### src/rtl/calc_pkg.sv
// Shared constants for the calculator front end:
// key codes, opcodes, scanner states and the decoded key event bundle.
package calc_pkg;

  localparam int NUM_ROWS = 5;
  localparam int NUM_COLS = 4;

  localparam logic [1:0] OP_ADD = 2'd0;
  localparam logic [1:0] OP_SUB = 2'd1;
  localparam logic [1:0] OP_MUL = 2'd2;
  localparam logic [1:0] OP_DIV = 2'd3;

  // keycode = 4*row + col
  localparam logic [4:0] KC_1    = 5'd0;
  localparam logic [4:0] KC_2    = 5'd1;
  localparam logic [4:0] KC_3    = 5'd2;
  localparam logic [4:0] KC_ADD  = 5'd3;
  localparam logic [4:0] KC_4    = 5'd4;
  localparam logic [4:0] KC_5    = 5'd5;
  localparam logic [4:0] KC_6    = 5'd6;
  localparam logic [4:0] KC_SUB  = 5'd7;
  localparam logic [4:0] KC_7    = 5'd8;
  localparam logic [4:0] KC_8    = 5'd9;
  localparam logic [4:0] KC_9    = 5'd10;
  localparam logic [4:0] KC_MUL  = 5'd11;
  localparam logic [4:0] KC_CLR  = 5'd12;
  localparam logic [4:0] KC_0    = 5'd13;
  localparam logic [4:0] KC_EQ   = 5'd14;
  localparam logic [4:0] KC_DIV  = 5'd15;
  localparam logic [4:0] KC_BKSP = 5'd16;
  localparam logic [4:0] KC_MS   = 5'd17;
  localparam logic [4:0] KC_MR   = 5'd18;
  localparam logic [4:0] KC_MC   = 5'd19;

  localparam int PS_DIG  = 0;
  localparam int PS_OP   = 1;
  localparam int PS_EX   = 2;
  localparam int PS_CLR  = 3;
  localparam int PS_BKSP = 4;
  localparam int PS_MS   = 5;
  localparam int PS_MR   = 6;
  localparam int PS_MC   = 7;

  localparam logic [7:0] SEL_DIG  = 8'h01;
  localparam logic [7:0] SEL_OP   = 8'h02;
  localparam logic [7:0] SEL_EX   = 8'h04;
  localparam logic [7:0] SEL_CLR  = 8'h08;
  localparam logic [7:0] SEL_BKSP = 8'h10;
  localparam logic [7:0] SEL_MS   = 8'h20;
  localparam logic [7:0] SEL_MR   = 8'h40;
  localparam logic [7:0] SEL_MC   = 8'h80;

  typedef enum logic [2:0] {
    SCAN,
    PRESS_DB,
    EMIT,
    HOLD,
    REL_DB
  } scan_state_e;

  typedef struct packed {
    logic [7:0] sel;
    logic [3:0] digit;
    logic [1:0] opcode;
  } key_evt_t;

  function automatic logic [1:0] first_low(input logic [3:0] c);
    if (!c[0])      first_low = 2'd0;
    else if (!c[1]) first_low = 2'd1;
    else if (!c[2]) first_low = 2'd2;
    else            first_low = 2'd3;
  endfunction

endpackage

### src/rtl/key_decode.sv
// Keycode to key event: one-hot pulse select plus digit/opcode payload.
// Purely combinational; the scanner registers the result.
module key_decode
  import calc_pkg::*;
(
  input  logic [4:0] keycode_i,
  output key_evt_t   evt_o
);

  always_comb begin
    evt_o = '0;
    case (keycode_i)
      KC_1:    evt_o = {SEL_DIG, 4'd1, 2'd0};
      KC_2:    evt_o = {SEL_DIG, 4'd2, 2'd0};
      KC_3:    evt_o = {SEL_DIG, 4'd3, 2'd0};
      KC_ADD:  evt_o = {SEL_OP, 4'd0, OP_ADD};
      KC_4:    evt_o = {SEL_DIG, 4'd4, 2'd0};
      KC_5:    evt_o = {SEL_DIG, 4'd5, 2'd0};
      KC_6:    evt_o = {SEL_DIG, 4'd6, 2'd0};
      KC_SUB:  evt_o = {SEL_OP, 4'd0, OP_SUB};
      KC_7:    evt_o = {SEL_DIG, 4'd7, 2'd0};
      KC_8:    evt_o = {SEL_DIG, 4'd8, 2'd0};
      KC_9:    evt_o = {SEL_DIG, 4'd9, 2'd0};
      KC_MUL:  evt_o = {SEL_OP, 4'd0, OP_MUL};
      KC_CLR:  evt_o = {SEL_CLR, 4'd0, 2'd0};
      KC_0:    evt_o = {SEL_DIG, 4'd0, 2'd0};
      KC_EQ:   evt_o = {SEL_EX, 4'd0, 2'd0};
      KC_DIV:  evt_o = {SEL_OP, 4'd0, OP_DIV};
      KC_BKSP: evt_o = {SEL_BKSP, 4'd0, 2'd0};
      KC_MS:   evt_o = {SEL_MS, 4'd0, 2'd0};
      KC_MR:   evt_o = {SEL_MR, 4'd0, 2'd0};
      KC_MC:   evt_o = {SEL_MC, 4'd0, 2'd0};
      default: evt_o = '0;
    endcase
  end

endmodule

### src/rtl/keypad_scanner.sv
// 5x4 keypad scanner: row scan, press/release debounce,
// one registered single-cycle event pulse per accepted press.
module keypad_scanner
  import calc_pkg::*;
#(
  parameter int SCAN_DIV        = 1000,
  parameter int DEBOUNCE_CYCLES = 50000
) (
  input  logic                clock,
  input  logic                reset,
  input  logic [NUM_COLS-1:0] col_n,
  output logic [NUM_ROWS-1:0] row_n,
  output logic                dig_out,
  output logic [3:0]          digit,
  output logic                op_out,
  output logic [1:0]          opcode,
  output logic                ex_out,
  output logic                clr_out,
  output logic                bksp_out,
  output logic                ms_out,
  output logic                mr_out,
  output logic                mc_out
);

  localparam int DW = $clog2(SCAN_DIV);
  localparam int BW = $clog2(DEBOUNCE_CYCLES + 1);
  localparam logic [DW-1:0] DWELL_LAST = DW'(SCAN_DIV - 1);
  localparam logic [BW-1:0] DB_DONE    = BW'(DEBOUNCE_CYCLES);
  localparam logic [2:0]    ROW_LAST   = 3'(NUM_ROWS - 1);

  scan_state_e state_q, state_d;
  logic [2:0]    row_q, row_d;
  logic [1:0]    col_q, col_d;
  logic [DW-1:0] dwell_q, dwell_d;
  logic [BW-1:0] cnt_q, cnt_d;
  logic [3:0]    col_m_q, col_s_q;
  key_evt_t      evt_q, evt_d, dec;

  logic          all_hi, key_lo;
  logic [BW-1:0] cnt_inc;
  logic [2:0]    row_nxt;

  key_decode u_dec (
    .keycode_i ({row_q, col_q}),
    .evt_o     (dec)
  );

  assign all_hi  = &col_s_q;
  assign key_lo  = ~col_s_q[col_q];
  assign cnt_inc = (cnt_q == DB_DONE) ? cnt_q : cnt_q + 1'b1;
  assign row_nxt = (row_q == ROW_LAST) ? 3'd0 : row_q + 3'd1;

  always_comb begin
    state_d = state_q;
    row_d   = row_q;
    col_d   = col_q;
    dwell_d = dwell_q;
    cnt_d   = cnt_q;
    unique case (state_q)
      SCAN: begin
        if (dwell_q != DWELL_LAST) begin
          dwell_d = dwell_q + 1'b1;
        end else begin
          dwell_d = '0;
          if (all_hi) begin
            row_d = row_nxt;
          end else begin
            col_d   = first_low(col_s_q);
            cnt_d   = '0;
            state_d = PRESS_DB;
          end
        end
      end
      PRESS_DB: begin
        if (key_lo) begin
          cnt_d = cnt_inc;
          if (cnt_inc == DB_DONE) state_d = EMIT;
        end else begin
          cnt_d   = '0;
          dwell_d = '0;
          state_d = SCAN;
        end
      end
      EMIT: begin
        cnt_d   = '0;
        state_d = HOLD;
      end
      HOLD: begin
        cnt_d = '0;
        if (all_hi) state_d = REL_DB;
      end
      REL_DB: begin
        if (!all_hi) begin
          cnt_d   = '0;
          state_d = HOLD;
        end else if (cnt_inc == DB_DONE) begin
          cnt_d   = '0;
          dwell_d = '0;
          row_d   = row_nxt;
          state_d = SCAN;
        end else begin
          cnt_d = cnt_inc;
        end
      end
      default: state_d = SCAN;
    endcase
  end

  // Event flops load only on the edge that enters EMIT.
  assign evt_d = (state_d == EMIT) ? dec : '0;

  always_ff @(posedge clock) begin
    if (reset) begin
      state_q <= SCAN;
      row_q   <= '0;
      col_q   <= '0;
      dwell_q <= '0;
      cnt_q   <= '0;
      col_m_q <= '1;
      col_s_q <= '1;
      evt_q   <= '0;
    end else begin
      state_q <= state_d;
      row_q   <= row_d;
      col_q   <= col_d;
      dwell_q <= dwell_d;
      cnt_q   <= cnt_d;
      col_m_q <= col_n;
      col_s_q <= col_m_q;
      evt_q   <= evt_d;
    end
  end

  assign row_n    = ~(5'b00001 << row_q);
  assign dig_out  = evt_q.sel[PS_DIG];
  assign op_out   = evt_q.sel[PS_OP];
  assign ex_out   = evt_q.sel[PS_EX];
  assign clr_out  = evt_q.sel[PS_CLR];
  assign bksp_out = evt_q.sel[PS_BKSP];
  assign ms_out   = evt_q.sel[PS_MS];
  assign mr_out   = evt_q.sel[PS_MR];
  assign mc_out   = evt_q.sel[PS_MC];
  assign digit    = evt_q.digit;
  assign opcode   = evt_q.opcode;

endmodule

### config.mk
export PLATFORM = ihp-sg13g2
export DESIGN_NAME = keypad_scanner
export DESIGN_NICKNAME = d
export VERILOG_FILES = /design/src/rtl/calc_pkg.sv /design/src/rtl/key_decode.sv /design/src/rtl/keypad_scanner.sv
export SDC_FILE = /design/constraint.sdc
export NUM_CORES = 1
export LEC_CHECK = 0
export BUFFER_PORTS_ARGS = -buffer_cell sg13g2_buf_2
export CORE_MARGIN = 25
export CORE_UTILIZATION = 54
export DETAILED_ROUTE_END_ITERATION = 7
export PLACE_DENSITY_LB_ADDON = 0.05
export SYNTH_ARGS = -nofsm -noshare
export SYNTH_HDL_FRONTEND = slang
export SYNTH_HIERARCHICAL = 1
export SYNTH_SLANG_ARGS = --single-unit
### constraint.sdc
create_clock -name clock -period 1.5 [get_ports clock]
set_input_delay 0.3 -clock clock [delete_from_list [all_inputs] [get_ports clock]]
set_output_delay 0.3 -clock clock [all_outputs]
set_load 0.01 [all_outputs]
==> out/metrics.yaml <==
timing:
  setup_viol: 0
  layout_worst_path_cycle_share_pct: 94.45
  tns_ns: 0
  finClkSkew_ns: 0.007150
  period_needed_ns: 1.417
  tightest_slew_ns: 0.2479
  hold_viol_final: 0
  drv_slew: 0
  timing.fmax_mhz: 705.9
  fanout_violations: 0
  slew_headroom_pct: 90.11
setup_path:
  worst-path-buf-inv: 1
  r2r_setup_slack_ns: 0.08
  crit_top_cell: "o21ai_1"
  crit_family: "simple AND/OR/NAND/NOR gates"
  crit_type: "register to register"
  critPathLaunchType: "register"
  crit_path_max_incr_delay_ns: 0.28
  crit_chain: "nand3_1 > or4_1 > o21ai_1 > nand2_2 > buf_2 > o21ai_1 > a21oi_1"
  endpoint_kind: "register"
  crit_arrival_ns: 1.52
  cp_slowest_cell: "or4_1"
  cp_max_fo: 6
  cp_data_required_time_ns: 1.61
clock_network:
  numCtsBuffers: 9
  cts_buffer_depth: 2
  clk_pin_slew_ns: 0.05
  cts-hold-fix-buffers: 0
  cts_root_buf: "buf_4"
  clkSinkCount: 56
  cts_tree: "built"
  htree_num_levels: 3
  clock_latency_ns: 0.23
grt:
  grt_pass1_vias: 2880
  antenna_found_initial: 0
  grt-ovfl-total: 0
  track_usage_pct: 6.184
  grt_max_degree: 9
  grt_first_pass_wirelength_mm: 17.19
synthesis:
  synth_ff_type: "dfrbpq_1"
  synth_cells: 369
  ys_types: 37
  yosysWarnings: 4
  yosys.area_share.simple_pct: 32.68
  synth_most_common_cell: "dfrbpq_1"
  synth_comb_area_leader: "simple AND/OR/NAND/NOR gates"
  ys_seq_area_share_pct: 47.33
  synth_seq_cells: 56
  synthMuxAreaShare_pct: 1.628
  syn_avg_cell_area_sq_um: 15.71
  yosys-top-cells-count: "dfrbpq_1 (56), a21oi_1 (31), nand2_1 (27), nor2_1 (27), nand3_1 (25)"
  synth_top_area_share_pct: 47.33
  synth_xor_area_share_pct: 1.502
  synth_top_cell_by_area: "dfrbpq_1"
  synth.area.top_cells: "dfrbpq_1 (47%), a21oi_1 (4.9%), nand3_1 (3.9%)"
  synth_area_sq_um: 5797
  synth_compound_area_share_pct: 11.73
detailed_routing:
  antenna_left: 0
  wl_mm: 10.59
  vias_per_cell: 6.008
  wl_metal3_mm: 4.279
  wire_per_inst_microns: 21.22
  drtPass1Iterations: 4
  wl_metal4_microns: 507
  wl_metal2_mm: 5.802
  vias: 2998
  drc: 0
  drtIter0Drc: 294
worst_hold_path:
  hp-class: "input pin to register"
final_layout:
  area_growth_pct: 18.44
  num-nets-final: 507
  n_fill_cell: 552
  diodes: 0
  drive_gt1_share_pct: 13.63
floorplanning:
  die_area_sq_um: 23600
  taps: 0
  core_sq_um: 10480
  num_rows: 27
  fp.dieW_microns: 153.6
  die_height_microns: 153.6
  ios: 25
  start_util_pct: 55.30
power_and_ir_drop:
  clockPowerShare_pct: 20.3
  finalPower_mw: 2.617
  p_sw_share_pct: 13.91
  peakVddDrop_mv: 3.765
  seq_power_share_pct: 77.1
  combPwrFrac_pct: 2.6
  pwr_density_cell_nw_per_um2: 381.2
  switchingPower_mw: 0.3640
  p_int_mw: 2.253
  leakagePower_nw: 252.2
outcome:
  outcome: "finished, final reports clean"
placement:
  portBuffers: 24
  dpl.hpwl_mm: 8.040
  place.gp.congestion: 0.4913
job:
  max-cap-violations: 0
==> power by group through the flow <==
stage	registers [mW]	clock network, mW	logic, mW
2_1_floorplan	2.04	0	0.0444
3_3_place_gp	2.05	0	0.0622
3_5_place_dp	2.05	0	0.0634
4_1_cts	2.01	0.560	0.0637
5_1_grt	2.02	0.604	0.0773
6_report	2.02	0.532	0.0668
==> final cells by class <==
class | count | area [sq um] | area share (%)
Inverter | 18 | 99.79 | 1.453
Tie cell | 56 | 406.4 | 5.920
Sequential cell | 56 | 2763 | 40.25
Timing Repair Buffer | 80 | 655.0 | 9.540
Multi-Input combinational cell | 280 | 2811 | 40.94
Clock buffer | 9 | 130.6 | 1.903
==> cells by family (layout without fill, tap and decap cells) <==
| group | count (synthesis) | count (layout) |
|---|---|---|
| other | 1 | 56 |
| muxes | 4 | 4 |
| DFF | 56 | 56 |
| and+or+nand+nor | 203 | 203 |
| buffers and inverters | 32 | 107 |
| AOI/OAI and AO/OA | 67 | 67 |
| xor gates and xnor gates | 6 | 6 |
==> metrics by stage <==
step	cells	util [%]	area [sq um]	worst slack [ns]	hold slack [ns]
2_1_floorplan	424	-	6196	0.02207	0.2665
3_3_place_gp	477	62.34	6535	0.06217	0.2686
3_5_place_dp	477	62.34	6535	0.02498	0.2703
4_1_cts	486	63.60	6668	0.005394	0.2188
5_1_grt	499	65.49	6866	-0.03532	0.2078
6_report	499	65.49	6866	0.08329	0.2344
==> sequential cells by signal (all words and copies together), names as in the netlist, 2 cells and up <==
register,count
col_m_q,4
opcode,2
cnt_q,16
col_s_q,4
digit,4
col_q,2
row_q,3
dwell_q,10
state_q,3
==> metal layers <==
metal	vias up	global-route usage [%]	part of all wire [%]
Metal5	-	0	0
Metal4	0	0.1541	4.8
Metal3	101	8.666	40
Metal2	1331	16.92	55
Metal1	1566	-	-
==> cell usage in the layout (no fill, tap or decap), types with 11 or more instances in the layout <==
| cell | synthesis | routed |
|---|---|---|
| or2_1 | 13 | 13 |
| nand2_1 | 27 | 26 |
| nor2_1 | 27 | 27 |
| nand3_1 | 25 | 25 |
| and2_1 | 24 | 24 |
| dfrbpq_2 | 0 | 11 |
| buf_2 | 1 | 28 |
| o21ai_1 | 16 | 16 |
| nor3_1 | 18 | 18 |
| inv_1 | 17 | 17 |
| a21oi_1 | 31 | 28 |
| tiehi | 1 | 56 |
| buf_1 | 9 | 50 |
| dfrbpq_1 | 56 | 45 |
| nand4_1 | 14 | 14 |
==> final timing paths <==
check / startpoint / cells past startpoint / to
worst max register to register: dwell_q[2]$_SDFFE_PP0P_ / 7 / cnt_q[5]$_SDFFE_PP0P_
worst min register to register: col_m_q[2]$_SDFF_PP1_ / 1 / col_s_q[2]$_SDFF_PP1_
worst max-delay path: dwell_q[2]$_SDFFE_PP0P_ / 7 / cnt_q[5]$_SDFFE_PP0P_
worst min-delay path: col_n[1] / 2 / col_m_q[1]$_SDFF_PP1_
==> timing repair <==
action / CTS / global route
setup buffers: 0 / 13
endpoints found under the hold margin: 0 / 0
gates resized for setup: 1 / 24
setup endpoints to repair: 2 / 44
pin swaps: 1 / 9
No activity file was read; power rests on OpenSTA's default activity.
